[config.mk]
export PLATFORM = asap7
export DESIGN_NAME = position_alert_ctrl_flat
export DESIGN_NICKNAME = d
export VERILOG_FILES = /design/src/rtl/position_alert_if.sv /design/src/rtl/position_alert_ctrl.sv /design/src/flat_wrapper.sv
export SDC_FILE = /design/constraint.sdc
export NUM_CORES = 1
export LEC_CHECK = 0
export ABC_AREA = 0
export BUFFER_PORTS_ARGS = -buffer_cell BUFx2_ASAP7_75t_R
export CAP_MARGIN = 40
export CORE_ASPECT_RATIO = 1.75
export CORE_MARGIN = 1.2
export CORE_UTILIZATION = 63
export CORNER = WC
export CTS_CLUSTER_SIZE = 25
export DETAILED_ROUTE_END_ITERATION = 6
export MAX_ROUTING_LAYER = M5
export PLACE_DENSITY = 0.8
export SETUP_SLACK_MARGIN = 50.0
export SLEW_MARGIN = 5
export SYNTH_ARGS = -nofsm -noshare
export SYNTH_HDL_FRONTEND = slang
export SYNTH_SLANG_ARGS = --single-unit
export TNS_END_PERCENT = 1
[constraint.sdc]
# times in ps, capacitances in fF
create_clock -name clk -period 1200 [get_ports clk]
set_input_delay 60 -clock clk [delete_from_list [all_inputs] [get_ports clk]]
set_output_delay 60 -clock clk [all_outputs]
set_load 1 [all_outputs]
[src/rtl/position_alert_if.sv]
// Board-side bundle for position_alert_ctrl: raw switches and mute in, LED/encoder/buzzer status out.
// master = board/stimulus side, slave = controller side.
interface position_alert_if #(
  parameter int N_CH = 5
);
  localparam int PW = (N_CH > 1) ? $clog2(N_CH) : 1;

  logic [N_CH-1:0] btn_in;
  logic            mute;
  logic [N_CH-1:0] leds;
  logic [PW-1:0]   pos_code;
  logic            pos_valid;
  logic            multi_err;
  logic            alert_active;
  logic            buzzer;

  modport master (
    output btn_in, mute,
    input  leds, pos_code, pos_valid, multi_err, alert_active, buzzer
  );
  modport slave (
    input  btn_in, mute,
    output leds, pos_code, pos_valid, multi_err, alert_active, buzzer
  );
endinterface

[src/rtl/position_alert_ctrl.sv]
// Riding-position monitor: per-channel sync/debounce, position encoder, seat alert FSM with beeping buzzer.
// Optional build macro ESCALATE_EN: after a long ALERT dwell the beep becomes a continuous, faster tone.
module position_alert_deb #(
  parameter int DEBOUNCE_CYC = 500000
) (
  input  logic clk,
  input  logic rst,
  input  logic raw,
  output logic level
);
  localparam int CW = $clog2(DEBOUNCE_CYC) + 1;
  localparam logic [CW-1:0] CNT_LAST = CW'(DEBOUNCE_CYC - 1);

  logic          meta_q, sync_q, level_q, level_d;
  logic [CW-1:0] cnt_q, cnt_d;

  // Any cycle where the synced input matches the accepted level restarts the stability count.
  always_comb begin
    level_d = level_q;
    cnt_d   = '0;
    if (sync_q != level_q) begin
      if (cnt_q == CNT_LAST) level_d = ~level_q;
      else                   cnt_d   = cnt_q + 1'b1;
    end
  end

  always_ff @(posedge clk or posedge rst) begin
    if (rst) begin
      meta_q  <= 1'b0;
      sync_q  <= 1'b0;
      level_q <= 1'b0;
      cnt_q   <= '0;
    end else begin
      meta_q  <= raw;
      sync_q  <= meta_q;
      level_q <= level_d;
      cnt_q   <= cnt_d;
    end
  end

  assign level = level_q;
endmodule

module position_alert_ctrl #(
  parameter int N_CH            = 5,
  parameter int ALERT_CH        = 4,
  parameter int DEBOUNCE_CYC    = 500000,
  parameter int ALERT_DELAY_CYC = 50000000,
  parameter int TONE_HALF       = 65536,
  parameter int BEEP_ON_CYC     = 12500000,
  parameter int BEEP_OFF_CYC    = 12500000,
  parameter int ESCALATE_CYC    = 250000000
) (
  input logic             clk,
  input logic             rst,
  position_alert_if.slave bus
);
  localparam int PW = $clog2(N_CH);
  localparam int DW = $clog2(ALERT_DELAY_CYC) + 1;
  localparam int TW = $clog2(TONE_HALF) + 1;
  localparam int BW = $clog2(BEEP_ON_CYC + BEEP_OFF_CYC) + 1;
  localparam logic [DW-1:0] DLY_LAST  = DW'(ALERT_DELAY_CYC - 1);
  localparam logic [TW-1:0] TONE_LAST = TW'(TONE_HALF - 1);
  localparam logic [BW-1:0] BEEP_ON   = BW'(BEEP_ON_CYC);
  localparam logic [BW-1:0] BEEP_LAST = BW'(BEEP_ON_CYC + BEEP_OFF_CYC - 1);

  if (N_CH < 2 || N_CH > 16 || ALERT_CH >= N_CH || DEBOUNCE_CYC < 1 || ALERT_DELAY_CYC < 1 ||
      TONE_HALF < 1 || BEEP_ON_CYC < 1 || BEEP_OFF_CYC < 1 || ESCALATE_CYC < 1) begin : g_bad_param
    $error("position_alert_ctrl: parameter out of range");
  end

  typedef enum logic [1:0] {IDLE, ARMED, ALERT} state_e;

  logic [N_CH-1:0] stable;
  logic [PW-1:0]   pos_code_q, pos_code_d;
  logic            pos_valid_q, pos_valid_d, multi_q, multi_d;
  state_e          state_q, state_d;
  logic [DW-1:0]   dly_q, dly_d;
  logic [TW-1:0]   tone_cnt_q, tone_cnt_d, tone_last;
  logic            tone_q, tone_d;
  logic [BW-1:0]   phase_q, phase_d;
  logic            buzzer_q, buzzer_d;
  logic            s, in_alert, esc, beep_on;

  for (genvar g = 0; g < N_CH; g++) begin : g_lane
    position_alert_deb #(.DEBOUNCE_CYC(DEBOUNCE_CYC)) u_deb (
      .clk   (clk),
      .rst   (rst),
      .raw   (bus.btn_in[g]),
      .level (stable[g])
    );
  end

  // Scan high-to-low so the lowest active index is the last one written.
  always_comb begin
    pos_code_d  = '0;
    pos_valid_d = 1'b0;
    multi_d     = 1'b0;
    for (int i = N_CH - 1; i >= 0; i--) begin
      if (stable[i]) begin
        multi_d     = multi_d | pos_valid_d;
        pos_valid_d = 1'b1;
        pos_code_d  = PW'(i);
      end
    end
  end

  assign s        = stable[ALERT_CH];
  assign in_alert = (state_q == ALERT);

`ifdef ESCALATE_EN
  localparam int EW       = $clog2(ESCALATE_CYC) + 1;
  localparam int HALF_ESC = (TONE_HALF / 2 < 1) ? 1 : TONE_HALF / 2;
  localparam logic [EW-1:0] ESC_LAST      = EW'(ESCALATE_CYC - 1);
  localparam logic [TW-1:0] TONE_LAST_ESC = TW'(HALF_ESC - 1);

  logic [EW-1:0] dwell_q, dwell_d;
  logic          esc_q, esc_d;

  // Dwell saturates once escalated; leaving ALERT clears both.
  always_comb begin
    dwell_d = '0;
    esc_d   = 1'b0;
    if (in_alert && s) begin
      dwell_d = dwell_q;
      esc_d   = esc_q;
      if (!esc_q) begin
        if (dwell_q == ESC_LAST) esc_d   = 1'b1;
        else                     dwell_d = dwell_q + 1'b1;
      end
    end
  end

  always_ff @(posedge clk or posedge rst) begin
    if (rst) begin
      dwell_q <= '0;
      esc_q   <= 1'b0;
    end else begin
      dwell_q <= dwell_d;
      esc_q   <= esc_d;
    end
  end

  assign esc       = esc_q;
  assign tone_last = esc_q ? TONE_LAST_ESC : TONE_LAST;
`else
  assign esc       = 1'b0;
  assign tone_last = TONE_LAST;
`endif

  assign beep_on = esc | (phase_q < BEEP_ON);

  // Tone/beep state only advances while ALERT is held, so re-entry always starts in the ON phase.
  always_comb begin
    state_d    = state_q;
    dly_d      = dly_q;
    tone_cnt_d = '0;
    tone_d     = 1'b0;
    phase_d    = '0;
    case (state_q)
      IDLE: if (s) begin
        state_d = ARMED;
        dly_d   = '0;
      end
      ARMED: begin
        if (!s)                    state_d = IDLE;
        else if (dly_q == DLY_LAST) state_d = ALERT;
        else                       dly_d   = dly_q + 1'b1;
      end
      ALERT: begin
        if (!s) state_d = IDLE;
        else begin
          tone_d  = tone_q;
          phase_d = (phase_q == BEEP_LAST) ? '0 : phase_q + 1'b1;
          // >= lets the count fall straight through when escalation shortens the half-period.
          if (tone_cnt_q >= tone_last) begin
            tone_d     = ~tone_q;
            tone_cnt_d = '0;
          end else begin
            tone_cnt_d = tone_cnt_q + 1'b1;
          end
        end
      end
      default: state_d = IDLE;
    endcase
    buzzer_d = in_alert & tone_q & beep_on & ~bus.mute;
  end

  always_ff @(posedge clk or posedge rst) begin
    if (rst) begin
      pos_code_q  <= '0;
      pos_valid_q <= 1'b0;
      multi_q     <= 1'b0;
      state_q     <= IDLE;
      dly_q       <= '0;
      tone_cnt_q  <= '0;
      tone_q      <= 1'b0;
      phase_q     <= '0;
      buzzer_q    <= 1'b0;
    end else begin
      pos_code_q  <= pos_code_d;
      pos_valid_q <= pos_valid_d;
      multi_q     <= multi_d;
      state_q     <= state_d;
      dly_q       <= dly_d;
      tone_cnt_q  <= tone_cnt_d;
      tone_q      <= tone_d;
      phase_q     <= phase_d;
      buzzer_q    <= buzzer_d;
    end
  end

  assign bus.leds         = stable;
  assign bus.pos_code     = pos_code_q;
  assign bus.pos_valid    = pos_valid_q;
  assign bus.multi_err    = multi_q;
  assign bus.alert_active = in_alert;
  assign bus.buzzer       = buzzer_q;
endmodule

[src/flat_wrapper.sv]
// flat-port wrapper written by rule: the top's interface ports become plain ports
module position_alert_ctrl_flat 
#(
  parameter int N_CH            = 5,
  parameter int ALERT_CH        = 4,
  parameter int DEBOUNCE_CYC    = 500000,
  parameter int ALERT_DELAY_CYC = 50000000,
  parameter int TONE_HALF       = 65536,
  parameter int BEEP_ON_CYC     = 12500000,
  parameter int BEEP_OFF_CYC    = 12500000,
  parameter int ESCALATE_CYC    = 250000000
)
  (clk, rst, bus_btn_in, bus_mute, bus_leds, bus_pos_code, bus_pos_valid, bus_multi_err, bus_alert_active, bus_buzzer);
  position_alert_if #(.N_CH(N_CH)) bus_i ();
  input logic clk;
  input logic rst;
  input wire logic [$bits(bus_i.btn_in)-1:0] bus_btn_in;
  input wire logic [$bits(bus_i.mute)-1:0] bus_mute;
  output wire logic [$bits(bus_i.leds)-1:0] bus_leds;
  output wire logic [$bits(bus_i.pos_code)-1:0] bus_pos_code;
  output wire logic [$bits(bus_i.pos_valid)-1:0] bus_pos_valid;
  output wire logic [$bits(bus_i.multi_err)-1:0] bus_multi_err;
  output wire logic [$bits(bus_i.alert_active)-1:0] bus_alert_active;
  output wire logic [$bits(bus_i.buzzer)-1:0] bus_buzzer;
  assign bus_i.btn_in = bus_btn_in;
  assign bus_i.mute = bus_mute;
  assign bus_leds = bus_i.leds;
  assign bus_pos_code = bus_i.pos_code;
  assign bus_pos_valid = bus_i.pos_valid;
  assign bus_multi_err = bus_i.multi_err;
  assign bus_alert_active = bus_i.alert_active;
  assign bus_buzzer = bus_i.buzzer;
  position_alert_ctrl #(.N_CH(N_CH), .ALERT_CH(ALERT_CH), .DEBOUNCE_CYC(DEBOUNCE_CYC), .ALERT_DELAY_CYC(ALERT_DELAY_CYC), .TONE_HALF(TONE_HALF), .BEEP_ON_CYC(BEEP_ON_CYC), .BEEP_OFF_CYC(BEEP_OFF_CYC), .ESCALATE_CYC(ESCALATE_CYC)) u_core (.clk(clk), .rst(rst), .bus(bus_i));
endmodule
[asap7_excerpts/config.mk]
# Excerpt of asap7/config.mk
# The design's config.mk overrides what is set with ?=.
export DONT_USE_CELLS          = *x1p*_ASAP7* *xp*_ASAP7*
export DONT_USE_CELLS          += SDF* ICG*
export MIN_ROUTING_LAYER       ?= M2
export MIN_CLK_ROUTING_LAYER   ?= M4
export MAX_ROUTING_LAYER       ?= M7
[asap7_excerpts/tech.lef]
# Excerpt of asap7/lef/asap7_tech_1x_201209.lef
LAYER M2
  TYPE ROUTING ;
  DIRECTION HORIZONTAL ;
  WIDTH 0.018 ;
  PITCH 0.045 0.036 ;
END M2
LAYER M3
  TYPE ROUTING ;
  DIRECTION VERTICAL ;
  PITCH 0.036 ;
  WIDTH 0.018 ;
END M3
LAYER M4
  TYPE ROUTING ;
  DIRECTION HORIZONTAL ;
  PITCH 0.048 ;
  WIDTH 0.024 ;
END M4
LAYER M5
  TYPE ROUTING ;
  DIRECTION VERTICAL ;
  PITCH 0.048 ;
  WIDTH 0.024 ;
END M5
LAYER M6
  TYPE ROUTING ;
  DIRECTION HORIZONTAL ;
  PITCH 0.064 ;
  WIDTH 0.032 ;
END M6
LAYER M7
  TYPE ROUTING ;
  DIRECTION VERTICAL ;
  PITCH 0.064 ;
  WIDTH 0.032 ;
  TYPE ROUTING ;
  DIRECTION VERTICAL ;
END M7
# Excerpt of asap7/lef/asap7sc7p5t_28_R_1x_220121a.lef
SITE asap7sc7p5t
  CLASS CORE ;
  SIZE 0.054 BY 0.270 ;
END asap7sc7p5t
[asap7_excerpts/setRC.tcl]
# Excerpt of asap7/setRC.tcl
# Resistance in kohm and capacitance in fF, per um of wire. Final timing uses extracted values instead.
set_layer_rc -layer M2 -resistance 4.62311E-02 -capacitance 1.84542E-01
set_layer_rc -layer M3 -resistance 3.63251E-02 -capacitance 1.53955E-01
set_layer_rc -layer M4 -resistance 2.03083E-02 -capacitance 1.89434E-01
set_layer_rc -layer M5 -resistance 1.93005E-02 -capacitance 1.71593E-01
set_layer_rc -layer M6 -resistance 1.18619E-02 -capacitance 1.76146E-01
set_layer_rc -layer M7 -resistance 1.25311E-02 -capacitance 1.47030E-01
set_wire_rc -signal -resistance 3.23151E-02 -capacitance 1.73323E-01
set_wire_rc -clock -resistance 5.13971E-02 -capacitance 1.44549E-01
[asap7_excerpts/cells.lib]
/* Excerpt of the cell library that the flow read, with its values unchanged. Cells: for some kinds
   of gate, the type with the most instances after synthesis of the first run. Some cells of the
   worst setup path after layout of the first run are included. Some of that path's arcs have their
   delay table, with only the index points near the path's slews and loads. Where several tables fit
   an arc's edges, the slowest sets its delay; tables that set no delay on this path are left out.
   All files have the units and conditions of the first. Everything else is left out. */
/* asap7/lib/NLDM/asap7sc7p5t_INVBUF_RVT_SS_nldm_220122.lib.gz */
library (asap7sc7p5t_INVBUF_RVT_SS_nldm_211120) {
  delay_model : table_lookup;
  capacitive_load_unit (1,ff);
  leakage_power_unit : "1pW";
  time_unit : "1ps";
  voltage_unit : "1V";
  input_threshold_pct_fall : 50;
  input_threshold_pct_rise : 50;
  nom_temperature : 100;
  nom_voltage : 0.63;
  output_threshold_pct_fall : 50;
  output_threshold_pct_rise : 50;
  slew_lower_threshold_pct_fall : 10;
  slew_lower_threshold_pct_rise : 10;
  slew_upper_threshold_pct_fall : 90;
  slew_upper_threshold_pct_rise : 90;
  operating_conditions (PVT_0P63V_100C) {
    process : 1;
    temperature : 100;
    voltage : 0.63;
  }
  cell (INVx1_ASAP7_75t_R) {
    area : 0.04374;
    leakage_power () {
      value : 707.158;
    }
    pin (Y) {
      direction : output;
      function : "!A";
    }
    pin (A) {
      direction : input;
      capacitance : 0.578766;
    }
  }
}
/* asap7/lib/NLDM/asap7sc7p5t_SEQ_RVT_SS_nldm_220123.lib */
library (asap7sc7p5t_SEQ_RVT_SS_nldm_220123) {
  lu_table_template (delay_template_7x7) {
    variable_1 : input_net_transition;
    variable_2 : total_output_net_capacitance;
  }
  cell (DFFASRHQNx1_ASAP7_75t_R) {
    area : 0.37908;
    leakage_power () {
      value : 4004.39;
    }
    pin (QN) {
      direction : output;
      function : "IQN";
      timing () {
        related_pin : "CLK";
        timing_sense : non_unate;
        timing_type : rising_edge;
        cell_fall (delay_template_7x7) {
          index_1 ("20, 40");
          index_2 ("2.88, 5.76");
          values ( \
            "109.433, 129.978", \
            "116.347, 136.878" \
          );
        }
      }
    }
    pin (CLK) {
      direction : input;
      capacitance : 0.433982;
    }
    pin (D) {
      direction : input;
      capacitance : 0.527811;
    }
    pin (RESETN) {
      direction : input;
      capacitance : 0.704025;
    }
    pin (SETN) {
      direction : input;
      capacitance : 1.02641;
    }
    ff (IQN,IQNN) {
      clear : "!SETN";
      clocked_on : "CLK";
      next_state : "!D";
      preset : "!RESETN";
    }
  }
}
/* asap7/lib/NLDM/asap7sc7p5t_SIMPLE_RVT_SS_nldm_211120.lib.gz */
library (asap7sc7p5t_SIMPLE_RVT_SS_nldm_211120) {
  lu_table_template (delay_template_7x7_x1) {
    variable_1 : input_net_transition;
    variable_2 : total_output_net_capacitance;
  }
  cell (AND2x2_ASAP7_75t_R) {
    area : 0.08748;
    pin (Y) {
      direction : output;
      function : "(A * B)";
      timing () {
        related_pin : "B";
        timing_sense : positive_unate;
        timing_type : combinational;
        cell_rise (delay_template_7x7_x1) {
          index_1 ("10, 20");
          index_2 ("1.44, 2.88");
          values ( \
            "29.6422, 35.3243", \
            "32.8624, 38.5289" \
          );
        }
      }
    }
    pin (A) {
      direction : input;
      capacitance : 0.447496;
    }
    pin (B) {
      direction : input;
      capacitance : 0.490388;
    }
  }
  cell (AND3x1_ASAP7_75t_R) {
    area : 0.08748;
    leakage_power () {
      value : 1507.8;
    }
    pin (Y) {
      direction : output;
      function : "(A * B * C)";
    }
    pin (A) {
      direction : input;
      capacitance : 0.548668;
    }
    pin (B) {
      direction : input;
      capacitance : 0.511133;
    }
    pin (C) {
      direction : input;
      capacitance : 0.510343;
    }
  }
  cell (NAND2x1_ASAP7_75t_R) {
    area : 0.08748;
    leakage_power () {
      value : 1019.9;
    }
    pin (Y) {
      direction : output;
      function : "(!A) + (!B)";
    }
    pin (A) {
      direction : input;
      capacitance : 0.924899;
    }
    pin (B) {
      direction : input;
      capacitance : 0.924444;
    }
  }
  cell (OR3x1_ASAP7_75t_R) {
    area : 0.08748;
    leakage_power () {
      value : 1201.74;
    }
    pin (Y) {
      direction : output;
      function : "(A) + (B) + (C)";
    }
    pin (A) {
      direction : input;
      capacitance : 0.549179;
    }
    pin (B) {
      direction : input;
      capacitance : 0.510903;
    }
    pin (C) {
      direction : input;
      capacitance : 0.511424;
    }
  }
  cell (OR5x1_ASAP7_75t_R) {
    area : 0.11664;
    pin (Y) {
      direction : output;
      function : "(A) + (B) + (C) + (D) + (E)";
      timing () {
        related_pin : "E";
        timing_sense : positive_unate;
        timing_type : combinational;
        cell_fall (delay_template_7x7_x1) {
          index_1 ("40, 80");
          index_2 ("0.72, 1.44, 2.88");
          values ( \
            "76.7967, 83.8743, 95.0801", \
            "81.9727, 89.0235, 100.183" \
          );
        }
      }
    }
    pin (A) {
      direction : input;
      capacitance : 0.483058;
    }
    pin (B) {
      direction : input;
      capacitance : 0.434739;
    }
    pin (C) {
      direction : input;
      capacitance : 0.433194;
    }
    pin (D) {
      direction : input;
      capacitance : 0.434474;
    }
    pin (E) {
      direction : input;
      capacitance : 0.47167;
    }
  }
  cell (XOR2x2_ASAP7_75t_R) {
    area : 0.16038;
    pin (Y) {
      direction : output;
      function : "(A * !B) + (!A * B)";
      timing () {
        related_pin : "B";
        timing_sense : negative_unate;
        timing_type : combinational;
        when : "A";
        cell_rise (delay_template_7x7_x1) {
          index_1 ("40, 80, 160");
          index_2 ("1.44, 2.88");
          values ( \
            "59.9333, 65.8999", \
            "69.838, 75.7896", \
            "83.8464, 89.8655" \
          );
        }
      }
    }
    pin (A) {
      direction : input;
      capacitance : 0.847255;
    }
    pin (B) {
      direction : input;
      capacitance : 0.901156;
    }
  }
}
; ---- After elaboration in Yosys (flattened, before gate mapping)
; Index checks and enable logic that the tools add are counted.
[word_totals]
reg_bits = 194
inputBits = 8
output_inout_bits = 12
word_cells = 123
[op_classes]
n_addsub = 8
n_lt_le_gt_ge = 2
n_eq_ne = 20
n_mux = 42
n_bitwise = 13
reduce_logical = 9
[op_table]
columns = operator, count
row1 = 20-bit 2-to-1 mux, 10
row2 = "20-bit by 1-bit adder with 20-bit output, second input constant", 5
row3 = "20-bit by 19-bit equality test with 1-bit output, second input constant", 5
row4 = 27-bit 2-to-1 mux, 3
row5 = 26-bit 2-to-1 mux, 3
row6 = 27-bit one-hot mux with 2 select lines, 1
row7 = 17-bit 2-to-1 mux, 3
row8 = "27-bit by 1-bit adder with 27-bit output, second input constant", 1
row9 = "27-bit by 26-bit equality test with 1-bit output, second input constant", 1
row10 = "26-bit by 1-bit adder with 26-bit output, second input constant", 1
row11 = "26-bit by 25-bit equality test with 1-bit output, second input constant", 1
row12 = "26-bit by 24-bit less-than comparator with 1-bit output, second input constant", 1
row13 = "17-bit by 1-bit adder with 17-bit output, second input constant", 1
row14 = "17-bit by 16-bit greater-or-equal comparator with 1-bit output, second input constant", 1
row15 = 3-bit 2-to-1 mux, 5
row16 = 1-bit 2-to-1 mux, 12
row17 = 2-bit AND reduction, 5
row18 = 2-bit 2-to-1 mux, 4
row19 = "2-bit != test, second input constant", 4
row20 = 1-bit NOT, 7
row21 = 2-bit one-hot mux with 3 select lines, 1
row22 = 1-bit != test, 5
row23 = 4-bit AND reduction, 1
row24 = 1-bit bitwise AND, 3
row25 = 8 further kinds, 10

; ---- Longest topological paths before layout
; Gate-level depths: netlist of the first run.
[depth]
word_depth = 8
mapped_depth = 8
ltp_nobuf = 5

; ---- Modules after synthesis
; From an unflattened synthesis of the first run, not the netlist that was laid out.
[hier_totals]
cells_unflattened = 940
area_unflattened_um2 = 147.389
[modules_own_cells]
columns = mod, instances, cells_each, area_per_inst_um2, seq_area_each_um2
row1 = position_alert_deb, 5, 111, 17.613, 8.719
row2 = position_alert_ctrl, 1, 385, 59.326, 29.568

; ---- Least setup slack after synthesis of the first run
; No wires, ideal clock.
[synth_timing]
path_type = flip-flop to flip-flop
from = reg u_core.g_lane[4].u_deb.cnt_q[0]
to = reg u_core.g_lane[4].u_deb.cnt_q[16]
setup_ps = 32.4
t_arrival_ps = 487.4
required_ps = 1167.6
slack_ps = 680.2
path_stages_with_launch = 8
path_buffers = 2
synth_period_minus_slack_ps = 519.8
path_cell_list = DFFASRHQNx1 > OR5x1 > BUFx3 > OR5x1 > OR5x1 > OAI21x1 > OA211x2 > BUFx6f
[synth_between]
elab_chain_len = 3
elab_cells_between_ends = 4
classes_between = add/sub (1) / eq/ne (1) / mux (2)
[synth_lines]
columns = element, line_no
row1 = "start, declared", position_alert_ctrl.sv:15  ; logic [CW-1:0] cnt_q, cnt_d;
row2 = "start signal, assigned", position_alert_ctrl.sv:37  ; cnt_q <= cnt_d;
row3 = 20-bit by 1-bit adder with 20-bit output or 20-bit by 19-bit equality test with 1-bit output (tied branches), "position_alert_ctrl.sv:23, position_alert_ctrl.sv:22"
row4 = 20-bit 2-to-1 mux (*), position_alert_ctrl.sv:22  ; if (cnt_q == CNT_LAST) level_d = ~level_q;
row5 = 20-bit 2-to-1 mux (*), position_alert_ctrl.sv:21  ; if (sync_q != level_q) begin
row6 = net u_core.g_lane[4].u_deb.cnt_d[16], position_alert_ctrl.sv:15
; Mark *: on every way through the listed nets, which the timed path passes. The rest lies on a longest branch.
; A chain may end at the register's enable or synchronous reset.

; ---- Final worst setup path of the first run
[layout_timing]
from = reg u_core.g_lane[4].u_deb.cnt_q[0]
to = reg u_core.g_lane[4].u_deb.cnt_q[15]
; The elaborated chain is that of the path after synthesis.

; ---- Use of the excerpt's cells after synthesis of the first run
[synth_cells_by_type]
columns = cell, count, area_um2
row1 = DFFASRHQNx1, 193, 73.162
row2 = AND3x1, 127, 11.110
row3 = NAND2x1, 102, 8.923
row4 = OR3x1, 66, 5.774
row5 = INVx1, 49, 2.143
row6 = AND2x2, 41, 3.587
row7 = XOR2x2, 35, 5.613
row8 = OR5x1, 26, 3.033
row9 = other types (22), 242, 24.655
row10 = total, 881, 138.000

; ---- Cell delays on the worst setup path of the routed design of the first run
; Loads are pin plus wire capacitance. Wire resistance can move a delay away from a plain table lookup.
[layout_launch]
path_type = flip-flop to flip-flop
launch_clk_at_ps = 125.6
[layout_arcs]
columns = cell, arc, edges, wire_delay_in_ps, input_transition_ps, fanout, load_fF, cell_delay_ps, t_out_ps
row1 = DFFASRHQNx1, CLK->QN, rise->fall, 0.0, 25.6, 5, 3.69, 117.0, 242.6
row2 = OR5x1, A->Y, fall->fall, 0.2, 69.2, 7, 5.10, 103.9, 346.7
row3 = OR5x1, D->Y, fall->fall, 0.9, 74.3, 6, 4.01, 105.7, 453.4
row4 = OR5x1, E->Y, fall->fall, 0.7, 63.0, 3, 2.49, 94.9, 549.0
row5 = XOR2x2, B->Y, fall->rise, 0.1, 46.0, 1, 0.64, 58.1, 607.3
row6 = AND2x2, B->Y, rise->rise, 0.1, 15.0, 1, 0.59, 27.9, 635.2
[layout_path_end]
t_arrival_ps = 635.2
required_ps = 1294.1
slack_ps = 658.8

==> results.cfg, run 1 <==
[place]
dpl_cell_area_sq_um = 149
pre_cts_ws_ps = 667
io_buffers = 19
dp.cells = 1197
gp_congestion = 0.593
post-dp-hpwl_mm = 1.53

[yosys]
yosysTopAreaCellShare_pct = 53.0
ys.flop_type = DFFASRHQNx1
yosysWarnings = 1
yosysTopAreaCell = DFFASRHQNx1
avgSynthCellArea_sq_um = 0.157
yosys-top-cells-count = 193 x DFFASRHQNx1, 127 x AND3x1, 102 x NAND2x1, 66 x OR3x1, 52 x OR4x1
async_reset_ff_share_pct = 100
ys_seq_elements = 193
yosys.cell_count.top_type = DFFASRHQNx1
syn_inst = 881
synth_area_leaders = DFFASRHQNx1 53%, AND3x1 8.1%, NAND2x1 6.5%
seq_area_frac_synth_pct = 53.0
synthDistinctLibCells = 30
syn-cell-area_sq_um = 138

[job]
max-cap-violations = 0

[routing]
ant_nets = 0
wire_per_inst_um = 1.76
vias = 8709
routed_via_density = 6.98
dr.pass1.iters = 3
route.detailed.drc = 0
drt-total-wl_mm = 2.20
drt_iter0_markers = 206

[timing]
finalHoldViolCount = 0
maxSlewHeadroom_pct = 18.6
fin_crit_ps = 541
fin_ws_ps = 659
tightestPinTransition_ps = 261
finalCritPeriodShare_pct = 45.1
setup_viol = 0
rsz0062_at_grt = false
drv_slew = 0
finClkSkew_ps = 9.02
fmaxAchievable_ghz = 1.85
fin_tns_setup_ps = 0

[power_and_ir_drop]
power_density_nw_per_um2 = 1410
power_leakage_nw = 1490
max-vdd-ir-drop_mv = 1.38

[clock_network]
root_buffer = BUFx4
numCtsBuffers = 17
htree_levels = 4
clk_latency_ps = 127
cts_tree = done
numClockSinks = 193
cts_resized = 0
clkSlewWorstSetupHoldPaths_ps = 26
clk_path_buf_depth = 2
cts_setup_buffers = 0

[worst_setup_path]
cp-start-kind = register
critPathTopFamily = simple AND/OR/NAND/NOR gates
path_common_cell = OR5x1
critPathMaxFanout = 7
critical_path.slowest_cell = DFFASRHQNx1
path_class = register to register
worstPathCellList = OR5x1, OR5x1, OR5x1, XOR2x2, AND2x2
cpPeakStageDelay_ps = 117
cp.required_ps = 1294
end_kind = register
cp_num_buf_inv = 0
arrival_ps = 635

[final_layout]
seq_area_sq_um = 73.2
syn2layout_area_growth_pct = 13.2
fin_cells = 1247
antenna_cells = 0
drive_above_1_share_pct = 19.3
multi_input_area_sq_um = 59.6
nNetsFinal = 1100
finalCoreUtilization_pct = 73.2
stdcell_area_sq_um = 156
fillCellCount = 1093

[die]
rows = 71
die_h_um = 22.0
die_w_um = 13.6
pin_count = 20
dieArea_sq_um = 299
core_area_sq_um = 213
start_util_pct = 64.7

[outcome]
status = finished, final reports clean

[grt]
first_global_vias = 8216
grt_max_degree = 80
grt_pass1_wl_mm = 3.70
grt_overflow = 0
grt_util_all_layers_pct = 12.0

[min_path]
hp-class = primary input to async pin
[cell type report]
cell class	instances	area share (%)
tie cells	193	5.40
well taps	142	2.65
flip-flops and latches	193	46.8
multi-input cells	598	38.2
inverters	49	1.40
repair buffers	40	1.90
clock inverters	8	0.607
clock buffers	24	3.03
[path summary, 6_finish.rpt]
check	start	endpoint	slack (ps)	cells after the start
worst min register to register	u_core.g_lane[1].u_deb.meta_q	u_core.g_lane[1].u_deb.sync_q	61	1
worst max-delay path	u_core.g_lane[4].u_deb.cnt_q[0]	u_core.g_lane[4].u_deb.cnt_q[15]	659	5
max in group asynchronous	rst	u_core.tone_cnt_q[3]	957	4
worst min-delay path	rst	u_core.g_lane[4].u_deb.meta_q	11	3
worst max register to register	u_core.g_lane[4].u_deb.cnt_q[0]	u_core.g_lane[4].u_deb.cnt_q[15]	659	5
min in group clk	bus_btn_in[3]	u_core.g_lane[3].u_deb.meta_q	12	4
[per-stage QoR]
step | hold slack [ps] | total power [mW]
after global placement | 66.7 | 0.101
after CTS | 6.98 | 0.221
after floorplan | 41.1 | 0.0995
after detailed placement | 66.9 | 0.101
after global routing | 3.67 | 0.227
final | 11.3 | 0.220
[metal layers]
metal	global-route usage [%]	routed length (um)	share of wire, %
M7	-	0	0
M6	-	0	0
M5	1.90	23	1.0
M4	2.16	154	7.0
M3	21.0	1260	57
M2	19.6	759	35
[report_power, final]
group	switching, mW	internal, mW
combinational	0.00844	0.00314
sequential	0.00146	0.0852
clock	0.0538	0.0667
total	0.0637	0.155
[worst register-to-register path, stage delays in order (launching register included)]
cell,delay (ps)
DFFASRHQNx1,117
OR5x1,104
OR5x1,107
OR5x1,96
XOR2x2,58
AND2x2,28
[placed cells by master, fill, tap and decap left out, drive strengths merged]
master       n
NAND3        1
OR4         52
AOI21        3
XOR2        35
NOR3         1
DFFASRHQN  193
AO31         3
OR2         41
OAI21       35
AND2        41
OA21         7
NOR2        11
MAJ          1
OR3         66
CKINVDC      1
AOI211       2
OA31         3
XNOR2        1
BUF         64
TIEHI      193
AND3       127
INV         56
NAND2      102
OA211        8
AOI22        1
OR5         26
AND5        10
AO21        10
AND4        11
[cell families after synthesis]
kind of cell	synth area share, %
DFF	53.0
xor gates and xnor gates	4.18
AOI/OAI and AO/OA	6.38
buffers and inverters	3.76
other	0.0317
adders and majority gates	0.0951
and+or+nand+nor	32.5
[state kept, by name, indices dropped and copies added, names as in the netlist]
register                    flops
u_core.bus.pos_valid            1
u_core.bus.pos_code             3
u_core.bus.buzzer               1
u_core.g_lane.u_deb.cnt_q     100
u_core.tone_q                   1
u_core.g_lane.u_deb.sync_q      5
u_core.bus.multi_err            1
u_core.dly_q                   27
u_core.tone_cnt_q              16
u_core.g_lane.u_deb.meta_q      5
u_core.g_lane.u_deb.level       5
u_core.phase_q                 26
u_core.state_q                  2
[timing repair]
action,in CTS,in global routing
endpoints found under the setup margin,0,0
hold buffers,18,0
hold endpoints to repair,64,0
(Power assumes the default switching activity.)
==> inputs of run 2 (changes only) <==
--- a/config.mk
+++ b/config.mk
@@ -5,7 +5,7 @@
 export SDC_FILE = /design/constraint.sdc
 export NUM_CORES = 1
 export LEC_CHECK = 0
-export ABC_AREA = 0
+export ABC_AREA = 1
 export BUFFER_PORTS_ARGS = -buffer_cell BUFx2_ASAP7_75t_R
 export CAP_MARGIN = 40
 export CORE_ASPECT_RATIO = 1.75
==> constraint.sdc (replaced) <==
# times in ps, capacitances in fF
create_clock -name clk -period 568 [get_ports clk]
set_input_delay 28.4 -clock clk [delete_from_list [all_inputs] [get_ports clk]]
set_output_delay 28.4 -clock clk [all_outputs]
set_load 1 [all_outputs]
==> run 2 against run 1 <==
  * Clock power grew 95%
  * Total power rose by 100%
  * Worst setup slack lost 600 ps
  * Clock skew shrank 1.1 ps
  * Sequential share of layout area is 6.4 points lower
  * Clock-buffer cell count unchanged
  * Synthesized cell count is 33% higher
  * Sequential power rose by 110%
  * Non-clock buffer count rose by 27
  * First-iteration DRC count is 5.3% lower
  * Combinational power up 130%
  * Critical endpoint is now u_core.dly_q[9]
  * Highest routed layer unchanged
==> results.cfg, run 2 <==
[yosys]
ys_seq_elements = 193
yosys-top-cells-count = 193 x DFFASRHQNx1, 173 x INVx1, 155 x NOR2x1, 151 x NAND2x1, 110 x AND3x1
syn-cell-area_sq_um = 160
yosysTopAreaCellShare_pct = 45.8
synth_comb_area_leader = simple AND/OR/NAND/NOR gates
syn_inst = 1169
seq_area_frac_synth_pct = 45.8
yosys.cell_count.top_type = DFFASRHQNx1
yosysTopAreaCell = DFFASRHQNx1
synth_area_leaders = DFFASRHQNx1 46%, NOR2x1 8.5%, NAND2x1 8.3%
async_reset_ff_share_pct = 100
avgSynthCellArea_sq_um = 0.137
synthDistinctLibCells = 35
synth_xor_area_share_pct = 2.11
ys.flop_type = DFFASRHQNx1
yosysWarnings = 1
synth_compound_area_share_pct = 11.2
yosys.area_share.simple_pct = 34.8
synth_fa_ha_area_share_pct = 0

[power_and_ir_drop]
power_density_nw_per_um2 = 2470
max-vdd-ir-drop_mv = 1.56
power_leakage_nw = 1770

[routing]
dr.pass1.iters = 4
wire_per_inst_um = 1.66
routed_via_density = 6.44
vias = 10300
drt_iter0_markers = 195
route.detailed.drc = 0
drt-total-wl_mm = 2.65
ant_nets = 0

[grt]
grt_max_degree = 98
grt_pass1_wl_mm = 4.51
grt_util_all_layers_pct = 13.0
first_global_vias = 10000
grt_overflow = 0

[clock_network]
clkSlewWorstSetupHoldPaths_ps = 25
clk_latency_ps = 128
cts_tree = done
clk_path_buf_depth = 2
numCtsBuffers = 17
root_buffer = BUFx4
htree_levels = 4
numClockSinks = 193

[timing]
finalHoldViolCount = 0
hold-worst-slack_ps = 8.12
fin_ws_ps = 62.2
fin_crit_ps = 506
finalCritPeriodShare_pct = 89.0
finClkSkew_ps = 7.96
fmaxAchievable_ghz = 1.98
setup_viol = 0
drv_slew = 0
maxSlewHeadroom_pct = 19.0
fin_tns_setup_ps = 0
rsz0062_at_grt = true
tightestPinTransition_ps = 259

[outcome]
status = finished, final reports clean

[place]
post-dp-hpwl_mm = 2.01
dp.cells = 1528
pre_cts_ws_ps = 67.2
gp_congestion = 0.619
io_buffers = 19

[die]
die_w_um = 14.4
start_util_pct = 64.1
die_h_um = 23.5
core_area_sq_um = 249
dieArea_sq_um = 339
rows = 77
pin_count = 20

[final_layout]
seq_area_sq_um = 73.2
reg_top3 = u_core.g_lane.u_deb.cnt_q (100), u_core.dly_q (27), u_core.phase_q (26)
final_cell_mix = 193 x DFFASRHQNx1, 193 x TIEHIx1, 172 x INVx1
antenna_cells = 0
largest_register_ffs = 100
fin_cells = 1592
fillCellCount = 1341
drive_above_1_share_pct = 16.9
nNetsFinal = 1434
multi_input_area_sq_um = 76.9
syn2layout_area_growth_pct = 13.3
regMostFlops = u_core.g_lane.u_deb.cnt_q

[worst_setup_path]
cp.required_ps = 661
path_class = register to register
cp-endpoint = u_core.dly_q[9]
cp-start-kind = register
r2r_start = u_core.dly_q[4]
end_kind = register
cp-startpoint = u_core.dly_q[4]
arrival_ps = 599
rr_endpoint = u_core.dly_q[9]
r2r_slack_ps = 62
r2r_cells = 9
critPathMaxFanout = 9

[job]
max-cap-violations = 0

[min_path]
hp-class = primary input to async pin
[run 2: changes by cell type after synthesis, moves of 34 or more]
cell / previous run / this run
INVx1: 49 / 173
NOR2x1: 11 / 155
OR2x2: 41 / 7
OR4x1: 52 / 11
AOI21x1: 3 / 45
OR3x1: 66 / 11
NAND2x1: 102 / 151
[run 2: per-stage QoR]
| stage | util [%] | total power, mW | area (sq um) |
|---|---|---|---|
| final | 72.7 | 0.448 | 181 |
| after global routing | 72.7 | 0.462 | 181 |
| after CTS | 72.5 | 0.450 | 181 |
| after detailed placement | 69.7 | 0.213 | 174 |
| after global placement | 69.7 | 0.213 | 174 |
| after floorplan | - | 0.209 | 168 |
[run 2: cell type report]
class                      instances  area share, %
tie                              193           4.66
timing repair buffer              67           2.85
clock inverter                     7          0.330
multi-input combinational        776           42.5
tap                              154           2.48
clock buffer                      24           2.40
sequential                       193           40.4
inverter                         178           4.39
[run 2: how the worst min path moves through the flow]
stage	end	slack [ps]	from
floorplan	u_core.g_lane[0].u_deb.meta_q	10	bus_btn_in[0]
global placement	u_core.g_lane[0].u_deb.meta_q	35	bus_btn_in[0]
detailed placement	u_core.g_lane[2].u_deb.meta_q	35	bus_btn_in[2]
CTS	u_core.g_lane[4].u_deb.meta_q	2	bus_btn_in[4]
global route	u_core.g_lane[4].u_deb.meta_q	0.8	bus_btn_in[4]
finish	u_core.phase_q[14]	8	rst
[run 2: kinds of logic (layout without fill, tap and decap cells)]
| family | after synthesis | count (layout) |
|---|---|---|
| AOI/OAI and AO/OA | 163 | 163 |
| xor gates and xnor gates | 21 | 21 |
| buffers and inverters | 199 | 276 |
| DFF | 193 | 193 |
| other | 1 | 193 |
| and+or+nand+nor | 592 | 592 |
[run 2: power by group]
part           total (mW)  switching, mW  internal [mW]
registers           0.182        0.00197          0.180
logic              0.0291         0.0206        0.00721
clock network       0.236          0.110          0.127
total               0.448          0.132          0.313
[run 2: repair_timing]
action,in CTS,in global routing
hold endpoints to repair,100,1
endpoints found under the setup margin,0,17
resized for setup,0,0
hold buffers,29,1
setup buffers,0,3
[run 2: critical path: stages (launching register included)]
cell	delay [ps]
DFFASRHQNx1	120
NOR2x1	35
AND3x1	48
NAND2x1	37
INVx2	28
AOI21x1	56
BUFx2	66
NAND2x1	34
NAND2x1	22
AOI21x1	24
[run 2: per-layer routing]
metal	GRT usage, %	routed length, um	up-vias
M1	-	-	4063
M2	19.1	861	5805
M3	24.4	1600	348
M4	1.79	140	34
M5	2.52	41	0
M6	-	0	0
M7	-	0	-
==> inputs of run 3 (changes only) <==
--- a/config.mk
+++ b/config.mk
@@ -6,7 +6,7 @@
 export NUM_CORES = 1
 export LEC_CHECK = 0
 export ABC_AREA = 1
-export BUFFER_PORTS_ARGS = -buffer_cell BUFx2_ASAP7_75t_R
+export BUFFER_PORTS_ARGS = -buffer_cell BUFx4_ASAP7_75t_R
 export CAP_MARGIN = 40
 export CORE_ASPECT_RATIO = 1.75
 export CORE_MARGIN = 1.2
==> run 3 against run 2 <==
  * Register-to-register slack worse by 3 ps
  * Total power up 1.1%
  * Clock-buffer cell count shrank 6
  * Critical path type unchanged
  * Critical endpoint is now u_core.phase_q[11]
  * Largest cell class unchanged
  * Largest power group unchanged
  * Highest routed layer unchanged
==> results.cfg, run 3 (synthesized netlist as in run 2, its figures left out) <==
[outcome]
status = finished, final reports clean

[final_layout]
largest_register_ffs = 100
final_cell_mix = 193 x DFFASRHQNx1, 193 x TIEHIx1, 172 x INVx1
nNetsFinal = 1432
reg_top3 = u_core.g_lane.u_deb.cnt_q (100), u_core.dly_q (27), u_core.phase_q (26)
seq_area_sq_um = 73.2
drive_above_1_share_pct = 16.8
fin_cells = 1591
regMostFlops = u_core.g_lane.u_deb.cnt_q
fillCellCount = 1347
syn2layout_area_growth_pct = 14.1
antenna_cells = 0
multi_input_area_sq_um = 76.9

[routing]
drt-total-wl_mm = 2.65
vias = 10200
dr.pass1.iters = 4
ant_nets = 0
drt_iter0_markers = 205
route.detailed.drc = 0
wire_per_inst_um = 1.67
routed_via_density = 6.42

[timing]
fmaxAchievable_ghz = 1.96
setup_viol = 0
maxSlewHeadroom_pct = 21.1
finalHoldViolCount = 0
hold-worst-slack_ps = 15.7
fin_crit_ps = 509
finClkSkew_ps = 8.33
finalCritPeriodShare_pct = 89.6
rsz0062_at_grt = true
fin_ws_ps = 58.9
drv_slew = 0
fin_tns_setup_ps = 0
tightestPinTransition_ps = 252

[power_and_ir_drop]
max-vdd-ir-drop_mv = 1.69
power_density_nw_per_um2 = 2480
power_leakage_nw = 1810

[clock_network]
cts_tree = done
clk_latency_ps = 129
htree_levels = 4
clk_path_buf_depth = 2
cts_resized = 0
numCtsBuffers = 17
root_buffer = BUFx4
clkSlewWorstSetupHoldPaths_ps = 28
numClockSinks = 193

[worst_setup_path]
end_kind = register
rr_endpoint = u_core.phase_q[11]
cp.required_ps = 665
path_class = register to register
arrival_ps = 606
cp-start-kind = register
cp-startpoint = u_core.phase_q[0]
r2r_slack_ps = 59
r2r_cells = 9
cp-endpoint = u_core.phase_q[11]
critPathMaxFanout = 13
r2r_start = u_core.phase_q[0]

[die]
die_h_um = 23.5
core_area_sq_um = 249
start_util_pct = 64.1
die_w_um = 14.4
rows = 77
dieArea_sq_um = 339
pin_count = 20

[grt]
grt_overflow = 0
grt_use_m4_pct = 1.67
grt_util_all_layers_pct = 12.9
first_global_vias = 9942
grt_pass1_wl_mm = 4.47
m2_usage_pct = 19.1
busiest_layer = M3
grt_max_degree = 96
grtUsagem3_pct = 24.1

[place]
dp.cells = 1525
pre_cts_ws_ps = 48.7
post-dp-hpwl_mm = 1.98
gp_congestion = 0.612
io_buffers = 19

[job]
max-cap-violations = 0

[min_path]
hp-class = primary input to register
[run 3: cell types whose count changed in the layout (fill, tap and decap cells not counted), sizes merged]
cell     previous run  this run
CKINVDC             0         3
BUF                91        83
INV               185       189
[run 3: layer usage]
metal  routed length, um  share of wire [%]  vias to the layer above
M1                     -                  -                     4060
M2                   877                 33                     5810
M3                  1600                 60                      322
M4                   130                4.9                       30
M5                    42                1.6                        0
M6                     0                  0                        0
M7                     0                  0                        -
[run 3: worst min-delay path by stage]
stage / end / cells after the start / start / slack, ps
floorplan: u_core.g_lane[0].u_deb.meta_q / 0 / bus_btn_in[0] / 10
global placement: u_core.g_lane[4].u_deb.meta_q / 1 / bus_btn_in[4] / 47
detailed placement: u_core.g_lane[4].u_deb.meta_q / 1 / bus_btn_in[4] / 47
CTS: u_core.g_lane[0].u_deb.meta_q / 5 / bus_btn_in[0] / 9
global route: u_core.g_lane[0].u_deb.meta_q / 5 / bus_btn_in[0] / 5
finish: u_core.g_lane[0].u_deb.meta_q / 5 / bus_btn_in[0] / 16
[run 3: critical path: stages, from the launching register on]
cell and delay (ps):
DFFASRHQNx1 101, NOR2x1 40, NAND2x2 33, NOR2x2 30, NAND2x2 34, NOR2x1 30
AND2x2 40, AOI21x1 63, BUFx6f 59, AND3x4 41
[run 3: repair_timing]
item                                   in CTS  in global routing
setup endpoints to repair                   1                 16
endpoints found under the hold margin      99                  0
setup buffers                               1                  7
hold buffers                               26                  0
pin swaps                                   0                  1
[run 3: report_power, final]
group | switching, mW | total (mW) | internal [mW]
combinational | 0.0204 | 0.0290 | 0.00725
sequential | 0.00202 | 0.182 | 0.180
clock | 0.125 | 0.242 | 0.116
total | 0.148 | 0.453 | 0.303
[run 3: area by class of cell]
class	instances	share of cell area, %
tap	154	2.46
sequential	193	40.1
clock buffer	18	1.96
multi-input combinational	776	42.2
timing repair buffer	65	3.08
inverter	178	4.36
tie	193	4.63
clock inverter	14	1.15
[run 3: per-stage QoR]
| stage | cell area, sq um | util, % | power [mW] |
|---|---|---|---|
| after global placement | 174 | 69.8 | 0.213 |
| after floorplan | 168 | - | 0.209 |
| after detailed placement | 174 | 69.8 | 0.213 |
| after CTS | 182 | 72.9 | 0.455 |
| after global routing | 182 | 73.1 | 0.467 |
| final | 182 | 73.1 | 0.453 |
